$ cat config.mk
export PLATFORM = asap7
export DESIGN_NAME = uart_tx_configurable
export DESIGN_NICKNAME = d
export VERILOG_FILES = /design/src/rtl/uart_pkg.sv /design/src/rtl/uart_tx_fifo.sv /design/src/rtl/uart_tx_configurable.sv
export SDC_FILE = /design/constraint.sdc
export NUM_CORES = 1
export LEC_CHECK = 0
export BUFFER_PORTS_ARGS = -buffer_cell BUFx4_ASAP7_75t_R
export CAP_MARGIN = 20
export CELL_PAD_IN_SITES_DETAIL_PLACEMENT = 0
export CELL_PAD_IN_SITES_GLOBAL_PLACEMENT = 1
export CORE_ASPECT_RATIO = 2
export CORE_MARGIN = 1
export CORE_UTILIZATION = 49
export CORNER = TC
export CTS_CLUSTER_SIZE = 30
export DETAILED_ROUTE_END_ITERATION = 10
export PLACE_DENSITY = 0.88
export SYNTH_ARGS = -nofsm -noshare
export SYNTH_HDL_FRONTEND = slang
export SYNTH_SLANG_ARGS = --single-unit
export TNS_END_PERCENT = 50
$ cat constraint.sdc
# times in ps, capacitances in fF
create_clock -name clk -period 418 [get_ports clk]
set_clock_uncertainty 10 [all_clocks]
set_input_delay 104.5 -clock clk [delete_from_list [all_inputs] [get_ports clk]]
set_output_delay 104.5 -clock clk [all_outputs]
set_load 1 [all_outputs]
$ cat src/rtl/uart_pkg.sv
// Shared types and constants for the configurable UART transmitter.
package uart_pkg;

  // Default line setup: 250 MHz system clock driving a 10 kbit/s line.
  localparam int DEFAULT_CLOCK_FREQUENCY = 250_000_000;
  localparam int DEFAULT_BAUD_RATE       = 10_000;

  // Parity selection codes.
  localparam int PARITY_NONE = 0;
  localparam int PARITY_ODD  = 1;
  localparam int PARITY_EVEN = 2;

  // Frame sequencer states.
  typedef enum logic [2:0] {
    IDLE   = 3'd0,
    START  = 3'd1,
    DATA   = 3'd2,
    PARITY = 3'd3,
    STOP   = 3'd4
  } uart_tx_state_t;

endpackage

$ cat src/rtl/uart_tx_fifo.sv
// Small synchronous first-word-fall-through FIFO that queues words for the transmitter.
module uart_tx_fifo #(
  parameter int WIDTH = 8,
  parameter int DEPTH = 4
) (
  input  logic             clk,
  input  logic             i_reset,
  input  logic             i_push,
  input  logic [WIDTH-1:0] i_data,
  input  logic             i_pop,
  output logic [WIDTH-1:0] o_data,
  output logic             o_full,
  output logic             o_empty
);

  localparam int PTR_W = (DEPTH > 1) ? $clog2(DEPTH) : 1;
  localparam logic [PTR_W:0]   DEPTH_C   = (PTR_W + 1)'(DEPTH);
  localparam logic [PTR_W:0]   CNT_ONE   = (PTR_W + 1)'(1);
  localparam logic [PTR_W-1:0] PTR_ONE   = PTR_W'(1);

  if ((DEPTH < 2) || ((DEPTH & (DEPTH - 1)) != 0)) begin : g_bad_depth
    $error("uart_tx_fifo: DEPTH must be a power of two and at least 2");
  end

  logic [WIDTH-1:0] mem_q [DEPTH];
  logic [PTR_W-1:0] wrPtr_q;
  logic [PTR_W-1:0] rdPtr_q;
  logic [PTR_W:0]   count_q;
  logic             doPush;
  logic             doPop;

  // Pushes into a full FIFO and pops from an empty one are ignored.
  assign doPush = i_push && !o_full;
  assign doPop  = i_pop && !o_empty;

  // Pointer and occupancy bookkeeping; reset discards every queued word.
  always_ff @(posedge clk) begin
    if (i_reset) begin
      wrPtr_q <= '0;
      rdPtr_q <= '0;
      count_q <= '0;
    end else begin
      if (doPush) begin
        wrPtr_q <= wrPtr_q + PTR_ONE;
      end
      if (doPop) begin
        rdPtr_q <= rdPtr_q + PTR_ONE;
      end
      if (doPush && !doPop) begin
        count_q <= count_q + CNT_ONE;
      end else if (doPop && !doPush) begin
        count_q <= count_q - CNT_ONE;
      end
    end
  end

  // Storage array; contents need no reset because occupancy guards every read.
  always_ff @(posedge clk) begin
    if (doPush) begin
      mem_q[wrPtr_q] <= i_data;
    end
  end

  assign o_data  = mem_q[rdPtr_q];
  assign o_full  = (count_q == DEPTH_C);
  assign o_empty = (count_q == '0);

endmodule

$ cat src/rtl/uart_tx_configurable.sv
// Parametrised UART transmitter: queued words are framed with start, data, optional parity and stop bits.
module uart_tx_configurable
  import uart_pkg::*;
#(
  parameter int CLOCK_FREQUENCY = DEFAULT_CLOCK_FREQUENCY,
  parameter int BAUD_RATE       = DEFAULT_BAUD_RATE,
  parameter int DATA_BITS       = 8,
  parameter int PARITY_MODE     = PARITY_NONE,
  parameter int STOP_BITS       = 1,
  parameter int FIFO_DEPTH      = 4
) (
  input  logic                 clk,
  input  logic                 i_reset,
  input  logic [DATA_BITS-1:0] i_data,
  input  logic                 i_valid,
  output logic                 o_ready,
  output logic                 o_tx,
  output logic                 o_busy
);

  localparam int CYCLES_PER_BIT = CLOCK_FREQUENCY / BAUD_RATE;
  localparam int BAUD_W         = (CYCLES_PER_BIT > 1) ? $clog2(CYCLES_PER_BIT) : 1;
  localparam int BIT_W          = $clog2(DATA_BITS + 1);
  localparam bit HAS_PARITY     = (PARITY_MODE != PARITY_NONE);

  localparam logic [BAUD_W-1:0] LAST_BAUD = BAUD_W'(CYCLES_PER_BIT - 1);
  localparam logic [BAUD_W-1:0] BAUD_ONE  = BAUD_W'(1);
  localparam logic [BIT_W-1:0]  LAST_BIT  = BIT_W'(DATA_BITS - 1);
  localparam logic [BIT_W-1:0]  BIT_ONE   = BIT_W'(1);
  localparam logic              LAST_STOP = (STOP_BITS == 2);
  localparam logic              PAR_SEED  = (PARITY_MODE == PARITY_ODD);

  if (CYCLES_PER_BIT < 2) begin : g_bad_rate
    $error("uart_tx_configurable: CLOCK_FREQUENCY / BAUD_RATE must be at least 2");
  end
  if ((DATA_BITS < 5) || (DATA_BITS > 9)) begin : g_bad_width
    $error("uart_tx_configurable: DATA_BITS must be in 5..9");
  end
  if ((PARITY_MODE < 0) || (PARITY_MODE > 2)) begin : g_bad_parity
    $error("uart_tx_configurable: PARITY_MODE must be 0, 1 or 2");
  end
  if ((STOP_BITS < 1) || (STOP_BITS > 2)) begin : g_bad_stop
    $error("uart_tx_configurable: STOP_BITS must be 1 or 2");
  end

  uart_tx_state_t       state_q, state_d;
  logic [BAUD_W-1:0]    baudCnt_q, baudCnt_d;
  logic [BIT_W-1:0]     bitCnt_q, bitCnt_d;
  logic                 stopCnt_q, stopCnt_d;
  logic [DATA_BITS-1:0] shift_q, shift_d;
  logic                 parity_q, parity_d;
  logic                 tx_q, tx_d;

  logic [DATA_BITS-1:0] fifoData;
  logic                 fifoFull;
  logic                 fifoEmpty;
  logic                 fifoPush;
  logic                 fifoPop;
  logic                 baudDone;

  // Only the current full flag gates acceptance, so a same-cycle pop never frees a slot early.
  assign fifoPush = i_valid && !fifoFull;
  assign baudDone = (baudCnt_q == LAST_BAUD);

  uart_tx_fifo #(
    .WIDTH (DATA_BITS),
    .DEPTH (FIFO_DEPTH)
  ) u_fifo (
    .clk     (clk),
    .i_reset (i_reset),
    .i_push  (fifoPush),
    .i_data  (i_data),
    .i_pop   (fifoPop),
    .o_data  (fifoData),
    .o_full  (fifoFull),
    .o_empty (fifoEmpty)
  );

  // Frame sequencer: advances one bit per baud period and pops the next word at frame boundaries.
  always_comb begin
    state_d   = state_q;
    baudCnt_d = baudCnt_q;
    bitCnt_d  = bitCnt_q;
    stopCnt_d = stopCnt_q;
    shift_d   = shift_q;
    parity_d  = parity_q;
    fifoPop   = 1'b0;

    unique case (state_q)
      IDLE: begin
        if (!fifoEmpty) begin
          fifoPop = 1'b1;
          state_d = START;
        end
      end
      START: begin
        if (baudDone) begin
          baudCnt_d = '0;
          state_d   = DATA;
        end else begin
          baudCnt_d = baudCnt_q + BAUD_ONE;
        end
      end
      DATA: begin
        if (baudDone) begin
          baudCnt_d = '0;
          shift_d   = shift_q >> 1;
          parity_d  = parity_q ^ shift_q[0];
          if (bitCnt_q == LAST_BIT) begin
            bitCnt_d = '0;
            if (HAS_PARITY) begin
              state_d = PARITY;
            end else begin
              state_d = STOP;
            end
          end else begin
            bitCnt_d = bitCnt_q + BIT_ONE;
          end
        end else begin
          baudCnt_d = baudCnt_q + BAUD_ONE;
        end
      end
      PARITY: begin
        if (baudDone) begin
          baudCnt_d = '0;
          state_d   = STOP;
        end else begin
          baudCnt_d = baudCnt_q + BAUD_ONE;
        end
      end
      STOP: begin
        if (baudDone) begin
          baudCnt_d = '0;
          if (stopCnt_q == LAST_STOP) begin
            stopCnt_d = 1'b0;
            if (!fifoEmpty) begin
              fifoPop = 1'b1;
              state_d = START;
            end else begin
              state_d = IDLE;
            end
          end else begin
            stopCnt_d = 1'b1;
          end
        end else begin
          baudCnt_d = baudCnt_q + BAUD_ONE;
        end
      end
      default: begin
        state_d = IDLE;
      end
    endcase

    if (fifoPop) begin
      shift_d   = fifoData;
      parity_d  = PAR_SEED;
      baudCnt_d = '0;
      bitCnt_d  = '0;
      stopCnt_d = 1'b0;
    end
  end

  // Line level for the upcoming cycle, derived from next state so the output flop lines up with each bit.
  always_comb begin
    tx_d = 1'b1;
    case (state_d)
      START:   tx_d = 1'b0;
      DATA:    tx_d = shift_d[0];
      PARITY:  tx_d = parity_d;
      default: tx_d = 1'b1;
    endcase
  end

  // State registers; reset abandons any frame in flight and parks the line high.
  always_ff @(posedge clk) begin
    if (i_reset) begin
      state_q   <= IDLE;
      baudCnt_q <= '0;
      bitCnt_q  <= '0;
      stopCnt_q <= 1'b0;
      shift_q   <= '0;
      parity_q  <= 1'b0;
      tx_q      <= 1'b1;
    end else begin
      state_q   <= state_d;
      baudCnt_q <= baudCnt_d;
      bitCnt_q  <= bitCnt_d;
      stopCnt_q <= stopCnt_d;
      shift_q   <= shift_d;
      parity_q  <= parity_d;
      tx_q      <= tx_d;
    end
  end

  assign o_ready = !fifoFull;
  assign o_tx    = tx_q;
  assign o_busy  = (state_q != IDLE) || !fifoEmpty;

endmodule

### After elaboration in Yosys (flattened, before gate mapping)

Memories as Yosys holds them, arrays and structs flattened. A register that Yosys moved wholly into a read port is not among the register bits.
Index checks and enable logic that the tools add are counted.

| cells by class | value |
|---|---|
| add/sub/neg operators | 6 |
| equality and inequality tests | 10 |
| mux-type cells | 29 |
| bitwise gates (word level) | 1 |
| reductions and logical operators | 21 |

Operator list:

| cell | count |
|---|---|
| two-way mux 3 bit | 9 |
| two-way mux 8 bit | 3 |
| adder 15 x 1 -> 15 bit, second input constant | 1 |
| == test 15 bit, second input constant | 1 |
| two-way mux 15 bit | 1 |
| one-hot mux 3 bit (5 select lines) | 1 |
| == test 3 x 2 -> 1 bit, second input constant | 4 |
| two-way mux 1 bit | 10 |
| == test 3 x 1 -> 1 bit, second input constant | 2 |
| == test 3 bit, second input constant | 2 |
| zero test 3 bit | 2 |
| AND reduction 2 bit | 3 |
| nonzero test 2 bit | 3 |
| logical AND 1 bit | 5 |
| adder 2 x 1 -> 2 bit, second input constant | 2 |
| adder 4 x 1 -> 4 bit, second input constant | 1 |
| == test 4 x 3 -> 1 bit, second input constant | 1 |
| zero test 1 bit | 4 |
| two-way mux 2 bit | 2 |
| two-way mux 4 bit | 1 |
| OR reduction 4 bit | 1 |
| adder 3 x 1 -> 3 bit, second input constant | 1 |
| one-hot mux 1 bit (3 select lines) | 1 |
| nonzero test 3 bit | 1 |
| other kinds (5) | 5 |

| storage, ports and cells | value |
|---|---|
| register bits after elaboration | 40 |
| RAM bits | 32 |
| input bits | 11 |
| output and inout port bits | 3 |
| memories kept | 1 |

Memory list:

| name | depth | bits a word | read ports | clocked after Yosys merged registers in | write ports | line | text |
|---|---|---|---|---|---|---|---|
| u_fifo.mem_q | 4 | 8 | 1 | 1 | 1 | uart_tx_fifo.sv:25 | `logic [WIDTH-1:0] mem_q [DEPTH];` |

### Logic depth before layout (Yosys ltp)

Gate-level depths: netlist of run 1.

| depth | value |
|---|---|
| depth in word-level cells | 9 |
| mapped depth | 9 |
| gate-level depth less buffers | 6 |

### By module

A second synthesis of run 1 with hierarchy kept.

| second synthesis, totals | value |
|---|---|
| cell total of the unflattened synthesis | 432 |
| area, all modules | 54.835 um2 |

By module, submodules not included:

| module | instances | cells an instance | area an instance (um2) | seq. area each (um2) |
|---|---|---|---|---|
| uart_tx_fifo | 1 | 239 | 29.787 | 11.956 |
| uart_tx_configurable | 1 | 193 | 25.048 | 9.331 |

### Least setup slack after synthesis of run 1

OpenSTA, ideal clock, no wires.

| path | value |
|---|---|
| kind | reg2reg |
| start point | register baudCnt_q[0] |
| end point | register tx_q (netlist: o_tx) |
| setup time | 6.8 ps |
| data arrival time | 326.7 ps |
| slack | 74.5 ps |
| stages on the path, launching flop included | 8 |
| path buffers | 1 |
| path through | DFFHQNx1 > OR3x2 > OR5x1 > OR4x1 > BUFx6f > OA21x2 > AO221x1 > AO222x2 |

| between the ends | value |
|---|---|
| longest elaborated chain between the ends | 5 |
| elaborated cells on any way between the ends | 18 |

RTL lines:

| what | line | text |
|---|---|---|
| start, declared | uart_tx_configurable.sv:47 | `logic [BAUD_W-1:0] baudCnt_q, baudCnt_d;` |
| start signal, assigned | uart_tx_configurable.sv:186 | `baudCnt_q <= baudCnt_d;` |
| == test 15 bit * | uart_tx_configurable.sv:63 | `assign baudDone = (baudCnt_q == LAST_BAUD);` |
| two-way mux 3 bit, or another cell as far along | uart_tx_configurable.sv:132 | `if (baudDone) begin` |
| one-hot mux 3 bit (5 select lines), or another cell as far along | uart_tx_configurable.sv:89 | `unique case (state_q)` |
| == test 3 x 2 -> 1 bit, or another cell as far along | uart_tx_configurable.sv:166 | `case (state_d)` |
| one-hot mux 1 bit (3 select lines) * | uart_tx_configurable.sv:166 |  |
| end signal, assigned | uart_tx_configurable.sv:191 | `tx_q <= tx_d;` |
| end, declared | uart_tx_configurable.sv:52 | `logic tx_q, tx_d;` |

Mark *: on every way between the ends. The rest lies on a longest branch, timed or not. The select of a mux whose other input is x is not followed.
A chain may end at the register's enable or synchronous reset.

### Worst setup path in the final report of run 1

Same ends and word-level chain as after synthesis.

==> results.rst, run 1 <==
.. list-table::
   :header-rows: 1

   * - Metric
     - Value
   * - Run status
     - finished, final reports clean
   * - Crit path launch type
     - flop
   * - Source of the worst hold timing path
     - bitCnt_q[3]
   * - FFs w/ async S/R, synth
     - 0%
   * - Clock latency at the later pin of the worst-skew pair
     - 63 ps
   * - Post-layout nets
     - 420
   * - Antenna fix cells
     - 0
   * - Number of instances resized during post-cts repair
     - 0
   * - Average via count per standard cell
     - roughly 6.3
   * - Type of the most critical hold path
     - flop to flop
   * - Highest metal layer with signal wires
     - M5
   * - Setup slack of the worst register-to-register path
     - ~37 ps
   * - Critical path required time
     - 466 ps
   * - Root Buffer
     - BUFx4_ASAP7_75t_R
   * - DR iter-0 viols
     - 30
   * - Number of search-and-repair iterations in the first detailed-routing pass
     - 4
   * - Final WL
     - 844 um
   * - Number of fillers in the final layout
     - 546
   * - TritonCTS clock tree
     - built
   * - Floorplan die area
     - 152 um2
   * - End point of the worst hold path
     - bitCnt_q[3]
   * - CTS H-tree depth
     - 3
   * - Final setup violation count
     - 0
   * - Number of max-cap violations
     - 0
   * - Area of the mapped netlist
     - around 50 um2
   * - Syn_area_per_cell
     - 0.127 um2
   * - Largest cells by area after synthesis
     - DFFHQNx1_ASAP7_75t_R, AO21x1_ASAP7_75t_R, NOR2x1_ASAP7_75t_R
   * - Setup repair after global routing missed its margin
     - false
   * - Sequential area share after synthesis
     - a little over two fifths
   * - Hold-fix buffers at CTS
     - 0
   * - Number of nets still failing antenna checks after routing
     - 0
   * - Number of CTS-inserted buffers
     - 9
   * - Highest attainable clock frequency
     - approximately 2600 MHz
   * - Horizontal die dimension
     - 9.22 um
   * - Number of register bits inferred by synthesis
     - between 70 and 80
   * - Worst Slack Setup Final
     - between 30 and 40 ps
   * - List of most frequent post-synthesis cells
     - DFFHQNx1_ASAP7_75t_R, INVx1_ASAP7_75t_R, AO21x1_ASAP7_75t_R
   * - Area of the multi-input gates
     - 26.3 um2
   * - Hold Vio Cnt, Final
     - 0
   * - M4 Routed Length
     - 27 um
   * - Floorplan die height
     - approximately 16 um
   * - Initial Util
     - 49.7%
   * - Place WS
     - 43.8 ps
   * - Worst Path Class, Setup
     - flop to flop
   * - Setup Total Neg Slack
     - 0 ps
   * - Number of buffers added on ports
     - 13
   * - Share of post-route cells with drive strength above 1
     - 28.8%
   * - Via count
     - 3245
   * - Number of design rule violations left after detail routing
     - 0
   * - Maximum number of pins on one net before global-route repair
     - 22
   * - Number of sinks driven by the clock tree
     - 73
   * - Wire length of the first global-routing pass
     - 1.40 mm
   * - Share of the clock period used by the worst path after layout
     - between 90 and 100%
   * - Power Density
     - 13700 mW/mm2
   * - Worst-path clk slew
     - 24 ps
   * - Most used DFF post-synth
     - DFFHQNx1_ASAP7_75t_R
   * - # IOs
     - 14
   * - Data arrival, critical path
     - 429 ps
   * - Global Route Usage Sum
     - 7.28%
   * - Remaining global-route overflow
     - 0
   * - Fin cells
     - between 500 and 600
   * - Final Util
     - between 50% and 60%
   * - Reg2Reg Capture Point
     - o_tx
   * - Most numerous cell in the Yosys netlist
     - DFFHQNx1_ASAP7_75t_R
   * - Nets in the synthesized netlist
     - 413
   * - Worst R2R Start
     - baudCnt_q[0]
   * - Leakage component of the power
     - 46.6 nW
   * - Number of placed instances with taps included
     - between 500 and 600
   * - DR WL M3
     - 512 um
   * - Worst Path Max Fanout
     - 8
   * - Core Footprint
     - 103 um2
   * - Gate Count Post-Synth
     - 402
   * - Wire per inst
     - ~1.6 um
   * - Actual slew at the worst max-slew pin
     - roughly 160 ps
   * - Post-CTS Setup Bufs
     - 0
   * - Worst hold path cell count
     - 2
   * - Vias in the first global route
     - 3246
   * - DPL Wire Length
     - between 600 and 700 um
   * - Final weighted congestion in routability-driven placement
     - 0.559
   * - Portion of synthesized cell area occupied by the leading cell type
     - 41.6%
   * - Number of cells on the worst reg-to-reg path
     - 6
   * - Peak ir drop on the vdd network
     - 0.00305 V
   * - Area delta synth->final
     - 9.19%
   * - Number of cell rows
     - 53
   * - Max_slew headroom
     - 50.3%
   * - Kind of end point of the critical path
     - flop
   * - Minimum clock period after layout
     - 381 ps
   * - Maximum root-to-sink buffer count
     - 2
   * - Sequential standard cell area
     - 21.3 um2
   * - Distinct cell type count of the synthesized netlist
     - 34
   * - M2 Routed Length
     - 280 um
   * - Post-synthesis cell type with the largest combined area
     - DFFHQNx1_ASAP7_75t_R
   * - Number of synthesis warnings
     - 1
   * - Number of slew-limit violations in the final report
     - 0
[state kept, by name, indices dropped and copies added, names as in the netlist, named ones only]
signal,cells
baudCnt_q,15
u_fifo.rdPtr_q,2
state_q,3
bitCnt_q,4
u_fifo.mem_q,32
o_tx,1
u_fifo.count_q,3
u_fifo.wrPtr_q,2
shift_q,8
parity_q,1
[per-layer routing]
metal  GRT usage (%)  vias up
M7                 0        -
M6                 0        0
M5              2.66        0
M4              1.65       25
M3              18.4      100
M2              12.1     1757
M1                 -     1363
[metrics by stage]
stage	hold slack (ps)	cell area [um2]	total power, mW
after floorplan	47.4	51.1	0.610
after global placement	48.9	54.3	0.640
after detailed placement	49.9	54.3	0.644
after CTS	50.3	55.8	0.768
after global routing	50.2	55.8	0.791
final	50.6	55.8	0.765
[final cells by class]
cell class / instances / area share, %
multi-input cells: 264 / 47.2
clock buffers: 11 / 2.22
clock inverters: 4 / 0.575
repair buffers: 16 / 2.85
flip-flops and latches: 73 / 38.1
inverters: 45 / 3.53
well taps: 106 / 5.54
[cell families after synthesis]
kind of cell / after synthesis / synth area share, %
and+or+nand+nor: 157 / 28.3
AOI/OAI and AO/OA: 96 / 19.7
DFF: 73 / 41.6
buffers and inverters: 65 / 6.87
xor gates and xnor gates: 11 / 3.48
[layout by cell type, fill, tap and decap left out, drive strengths merged]
cell / Yosys / final
XNOR2: 8 / 8
AND2: 19 / 19
XOR2: 3 / 3
OR2: 13 / 13
AO21: 42 / 42
NOR3: 2 / 2
OA211: 17 / 17
OR4: 7 / 7
OAI21: 9 / 9
NAND3: 1 / 1
OA21: 19 / 19
OAI22: 1 / 1
NAND2: 30 / 30
BUF: 20 / 27
AND4: 5 / 5
AND3: 21 / 21
AOI21: 2 / 2
AO222: 1 / 1
DFFHQN: 73 / 73
AO31: 1 / 1
OA31: 1 / 1
AND5: 2 / 2
OR5: 5 / 5
OR3: 16 / 16
OA22: 2 / 2
INV: 45 / 49
NOR2: 36 / 36
AO221: 1 / 1
[worst max-delay path: stages, from the launching register on]
cell and delay (ps):
DFFHQNx1_ASAP7_75t_R 75, OR3x2_ASAP7_75t_R 54, OR5x1_ASAP7_75t_R 59, OR4x1_ASAP7_75t_R 66
OA21x2_ASAP7_75t_R 36, AO221x1_ASAP7_75t_R 32, AO222x2_ASAP7_75t_R 43
[where the power goes]
part	switching (mW)	total, mW	leakage, nW	internal (mW)
sequential	0.0515	0.359	16.4	0.308
combinational	0.122	0.274	28.3	0.152
clock	0.0739	0.131	1.88	0.0574
total	0.248	0.765	46.6	0.517
[worst max-delay path by stage]
stage / endpoint / cells after the start / from / slack (ps)
finish: o_tx / 6 / baudCnt_q[0] / 37
global route: o_tx / 6 / baudCnt_q[0] / 28
CTS: o_tx / 6 / baudCnt_q[0] / 38
detailed placement: o_tx / 6 / baudCnt_q[0] / 44
global placement: o_tx / 6 / baudCnt_q[0] / 50
floorplan: o_tx / 7 / baudCnt_q[0] / 75
Note: power is estimated with default switching activity, not from simulation.
==> run 2: changes to the inputs <==
--- a/config.mk
+++ b/config.mk
@@ -5,6 +5,7 @@
 export SDC_FILE = /design/constraint.sdc
 export NUM_CORES = 1
 export LEC_CHECK = 0
+export ABC_AREA = 1
 export BUFFER_PORTS_ARGS = -buffer_cell BUFx4_ASAP7_75t_R
 export CAP_MARGIN = 20
 export CELL_PAD_IN_SITES_DETAIL_PLACEMENT = 0
==> run 2 against run 1 <==
Sequential cell count unchanged. Power increased by 20%. Cell area increased by 12%. Sequential power increased by 4%. Core utilization increased by 0.24 points. Clock power increased by 37%. Synthesized area increased by 11%. Via count increased by 7.1%.
==> results.rst, run 2 <==
.. list-table::
   :header-rows: 1

   * - Metric
     - Value
   * - Source of the worst hold timing path
     - bitCnt_q[1] (was bitCnt_q[3])
   * - Number of max-cap violations
     - 0 (unchanged)
   * - Clock latency at the later pin of the worst-skew pair
     - 65 ps (was 63 ps)
   * - Sequential area share after synthesis
     - 37.5% (was 41.6%)
   * - Crit path launch type
     - flop (unchanged)
   * - Power Density
     - 14700 mW/mm2 (was 13700 mW/mm2)
   * - Data arrival, critical path
     - 242 ps (was 429 ps)
   * - Via count
     - 3474 (was 3245)
   * - List of most frequent post-synthesis cells
     - DFFHQNx1_ASAP7_75t_R, NAND2x1_ASAP7_75t_R, INVx1_ASAP7_75t_R (was DFFHQNx1_ASAP7_75t_R, INVx1_ASAP7_75t_R, AO21x1_ASAP7_75t_R)
   * - Number of fillers in the final layout
     - 627 (was 546)
   * - Top flop regs
     - u_fifo.mem_q x32, baudCnt_q x15, shift_q x8 (unchanged)
   * - Number of slew-limit violations in the final report
     - 0 (unchanged)
   * - Leakage component of the power
     - 50.9 nW (was 46.6 nW)
   * - Nets in the synthesized netlist
     - 468 (was 413)
   * - Maximum root-to-sink buffer count
     - 2 (unchanged)
   * - Pwr Total
     - 0.917 mW (was 0.765 mW)
   * - Gate Count Post-Synth
     - 457 (was 402)
   * - Largest cells by area after synthesis
     - DFFHQNx1_ASAP7_75t_R, NAND2x1_ASAP7_75t_R, OA21x2_ASAP7_75t_R (was DFFHQNx1_ASAP7_75t_R, AO21x1_ASAP7_75t_R, NOR2x1_ASAP7_75t_R)
   * - Final weighted congestion in routability-driven placement
     - 0.551 (was 0.559)
   * - Number of cells on the worst reg-to-reg path
     - 10 (was 6)
   * - Worst R2R Start
     - baudCnt_q[11] (was baudCnt_q[0])
   * - M2 Routed Length
     - 365 um (was 280 um)
   * - Final Util
     - 54.5% (was 54.3%)
   * - Wire length of the first global-routing pass
     - 1.47 mm (was 1.40 mm)
   * - FFs w/ async S/R, synth
     - 0% (unchanged)
   * - Portion of synthesized cell area occupied by the leading cell type
     - 37.5% (was 41.6%)
   * - TritonCTS clock tree
     - built (unchanged)
   * - Remaining global-route overflow
     - 0 (unchanged)
   * - Syn_area_per_cell
     - 0.124 um2 (was 0.127 um2)
   * - Number of search-and-repair iterations in the first detailed-routing pass
     - 3 (was 4)
   * - Number of instances resized during post-cts repair
     - 0 (unchanged)
   * - DPL Wire Length
     - 625 um (was 648 um)
   * - Minimum clock period after layout
     - 357 ps (was 381 ps)
   * - Wire per inst
     - 1.47 um (was 1.63 um)
   * - Post-synthesis cell type with the largest combined area
     - DFFHQNx1_ASAP7_75t_R (unchanged)
   * - Max_slew headroom
     - 52.5% (was 50.3%)
   * - Worst Path Class, Setup
     - flop to output pin (was flop to flop)
   * - Vias in the first global route
     - 3365 (was 3246)
   * - Average via count per standard cell
     - 5.97 (was 6.25)
   * - DR iter-0 viols
     - 31 (was 30)
   * - Number of cell rows
     - 56 (was 53)
   * - Number of synthesis warnings
     - 1 (unchanged)
   * - Floorplan die height
     - 17.2 um (was 16.4 um)
   * - Share of post-route cells with drive strength above 1
     - 24.9% (was 28.8%)
   * - Most numerous cell in the Yosys netlist
     - DFFHQNx1_ASAP7_75t_R (unchanged)
   * - Area delta synth->final
     - 9.87% (was 9.19%)
   * - Worst-path clk slew
     - 25 ps (was 24 ps)
   * - Number of register bits inferred by synthesis
     - 73 (unchanged)
   * - Setup Total Neg Slack
     - 0 ps (unchanged)
   * - Flip-flop count of the largest register, all copies and words added
     - 32 (unchanged)
   * - Kind of end point of the critical path
     - output pin (was flop)
   * - Final WL
     - 856 um (was 844 um)
   * - Number of CTS-inserted buffers
     - 9 (unchanged)
   * - Floorplan die area
     - 165 um2 (was 152 um2)
   * - Critical Path Source
     - u_fifo.count_q[1] (was baudCnt_q[0])
   * - # IOs
     - 14 (unchanged)
   * - DR WL M3
     - 424 um (was 512 um)
   * - Worst Path Max Fanout
     - 5 (was 8)
   * - Actual slew at the worst max-slew pin
     - 152 ps (was 159 ps)
   * - Final setup violation count
     - 0 (unchanged)
   * - Root Buffer
     - BUFx4_ASAP7_75t_R (unchanged)
   * - Number of design rule violations left after detail routing
     - 0 (unchanged)
   * - Post-layout nets
     - 476 (was 420)
   * - Type of the most critical hold path
     - flop to flop (unchanged)
   * - Number of buffers added on ports
     - 13 (unchanged)
   * - CTS H-tree depth
     - 3 (unchanged)
   * - M4 Routed Length
     - 41 um (was 27 um)
   * - Number of nets still failing antenna checks after routing
     - 0 (unchanged)
   * - Register name with the most flops
     - u_fifo.mem_q (unchanged)
   * - Peak ir drop on the vdd network
     - 0.00377 V (was 0.00305 V)
   * - Hold-fix buffers at CTS
     - 0 (unchanged)
   * - Share of the clock period used by the worst path after layout
     - 85.3% (was 91.2%)
   * - Global Route Usage Sum
     - 6.96% (was 7.28%)
   * - Most common cell after layout, fill and taps aside
     - DFFHQNx1_ASAP7_75t_R (unchanged)
   * - Worst hold path cell count
     - 1 (was 2)
   * - Post-CTS Setup Bufs
     - 0 (unchanged)
   * - Hold Vio Cnt, Final
     - 0 (unchanged)
   * - Antenna fix cells
     - 0 (unchanged)
   * - Horizontal die dimension
     - 9.61 um (was 9.22 um)
   * - Number of sinks driven by the clock tree
     - 73 (unchanged)
   * - Core Footprint
     - 114 um2 (was 103 um2)
   * - Distinct cell type count of the synthesized netlist
     - 29 (was 34)
   * - Run status
     - finished, final reports clean (unchanged)
   * - Most used cells in the layout excluding fill and tap cells
     - DFFHQNx1_ASAP7_75t_R, NAND2x1_ASAP7_75t_R, INVx1_ASAP7_75t_R (was DFFHQNx1_ASAP7_75t_R, INVx1_ASAP7_75t_R, AO21x1_ASAP7_75t_R)
   * - Highest attainable clock frequency
     - 2800 MHz (was 2620 MHz)
   * - Initial Util
     - 49.6% (was 49.7%)
   * - Most used DFF post-synth
     - DFFHQNx1_ASAP7_75t_R (unchanged)
   * - Critical path required time
     - 304 ps (was 466 ps)
   * - Setup repair after global routing missed its margin
     - false (unchanged)
   * - Area of the mapped netlist
     - 56.7 um2 (was 51.1 um2)
   * - Maximum number of pins on one net before global-route repair
     - 18 (was 22)
==> run 2: changes by cell type in the layout (fill, tap and decap cells not counted), sizes merged, moves of 5 or more <==
| cell | before | now |
|---|---|---|
| NAND3 | 1 | 11 |
| INV | 49 | 57 |
| AND2 | 19 | 13 |
| OR5 | 5 | 0 |
| XNOR2 | 8 | 0 |
| AOI21 | 2 | 16 |
| OR4 | 7 | 1 |
| NOR2 | 36 | 47 |
| OA211 | 17 | 1 |
| NAND2 | 30 | 72 |
| OR2 | 13 | 5 |
| AOI211 | 0 | 6 |
| OA21 | 19 | 44 |
==> run 2: final timing paths <==
| kind | endpoint | slack, ps |
|---|---|---|
| max | o_busy | 61 |
| min | bitCnt_q[1] | 52 |
| max reg2reg | bitCnt_q[2] | 80 |
| min reg2reg | bitCnt_q[1] | 52 |
==> run 2: cell type report <==
class                           instances  area (um2)  area share, %
Multi-Input combinational cell        311        31.2           50.1
Clock inverter                          4       0.642           1.03
Inverter                               54        2.43           3.91
Sequential cell                        73        21.3           34.1
Tap cell                              112        3.27           5.24
Timing Repair Buffer                   16        1.59           2.55
Clock buffer                           12        1.91           3.06
==> run 2: cells by family (layout without fill, tap and decap cells) <==
group	after synthesis	in the layout	share of synthesized area, %
XOR/XNOR	2	2	0.565
AND/OR/NAND/NOR	195	195	33.5
buffers and inverters	73	86	7.48
AO/OA/AOI/OAI	114	114	21.0
flip-flops	73	73	37.5
==> run 2: power by group <==
group / switching, mW / total [mW] / internal, mW
clock network: 0.0831 / 0.180 / 0.0970
registers: 0.0441 / 0.375 / 0.330
logic: 0.184 / 0.362 / 0.179
total: 0.311 / 0.917 / 0.606
==> run 2: routing by layer <==
metal | vias to the layer above | part of all wire, % | global-route usage (%)
M1 | 1499 | - | -
M2 | 1850 | 43 | 16.0
M3 | 106 | 50 | 13.7
M4 | 19 | 4.8 | 1.53
M5 | 0 | 2.8 | 2.89
M6 | 0 | 0 | 0
M7 | - | 0 | 0
==> run 2: worst max-delay path, cell delays in order (launching register included) <==
cell                  delay [ps]
DFFHQNx1_ASAP7_75t_R          65
AND2x2_ASAP7_75t_R            38
NAND2x1_ASAP7_75t_R           18
OR3x1_ASAP7_75t_R             31
BUFx4_ASAP7_75t_R             27
==> run 2: stage by stage <==
| step | area, um2 | hold WS, ps | setup slack [ps] | instances |
|---|---|---|---|---|
| after detailed placement | 59.8 | 52.7 | 81.8 | 566 |
| after CTS | 62.3 | 52.4 | 58.1 | 582 |
| after floorplan | 56.7 | 49.2 | 118 | 457 |
| final | 62.3 | 52.0 | 61.3 | 582 |
| after global placement | 59.8 | 52.3 | 85.8 | 566 |
| after global routing | 62.3 | 55.1 | 51.5 | 582 |
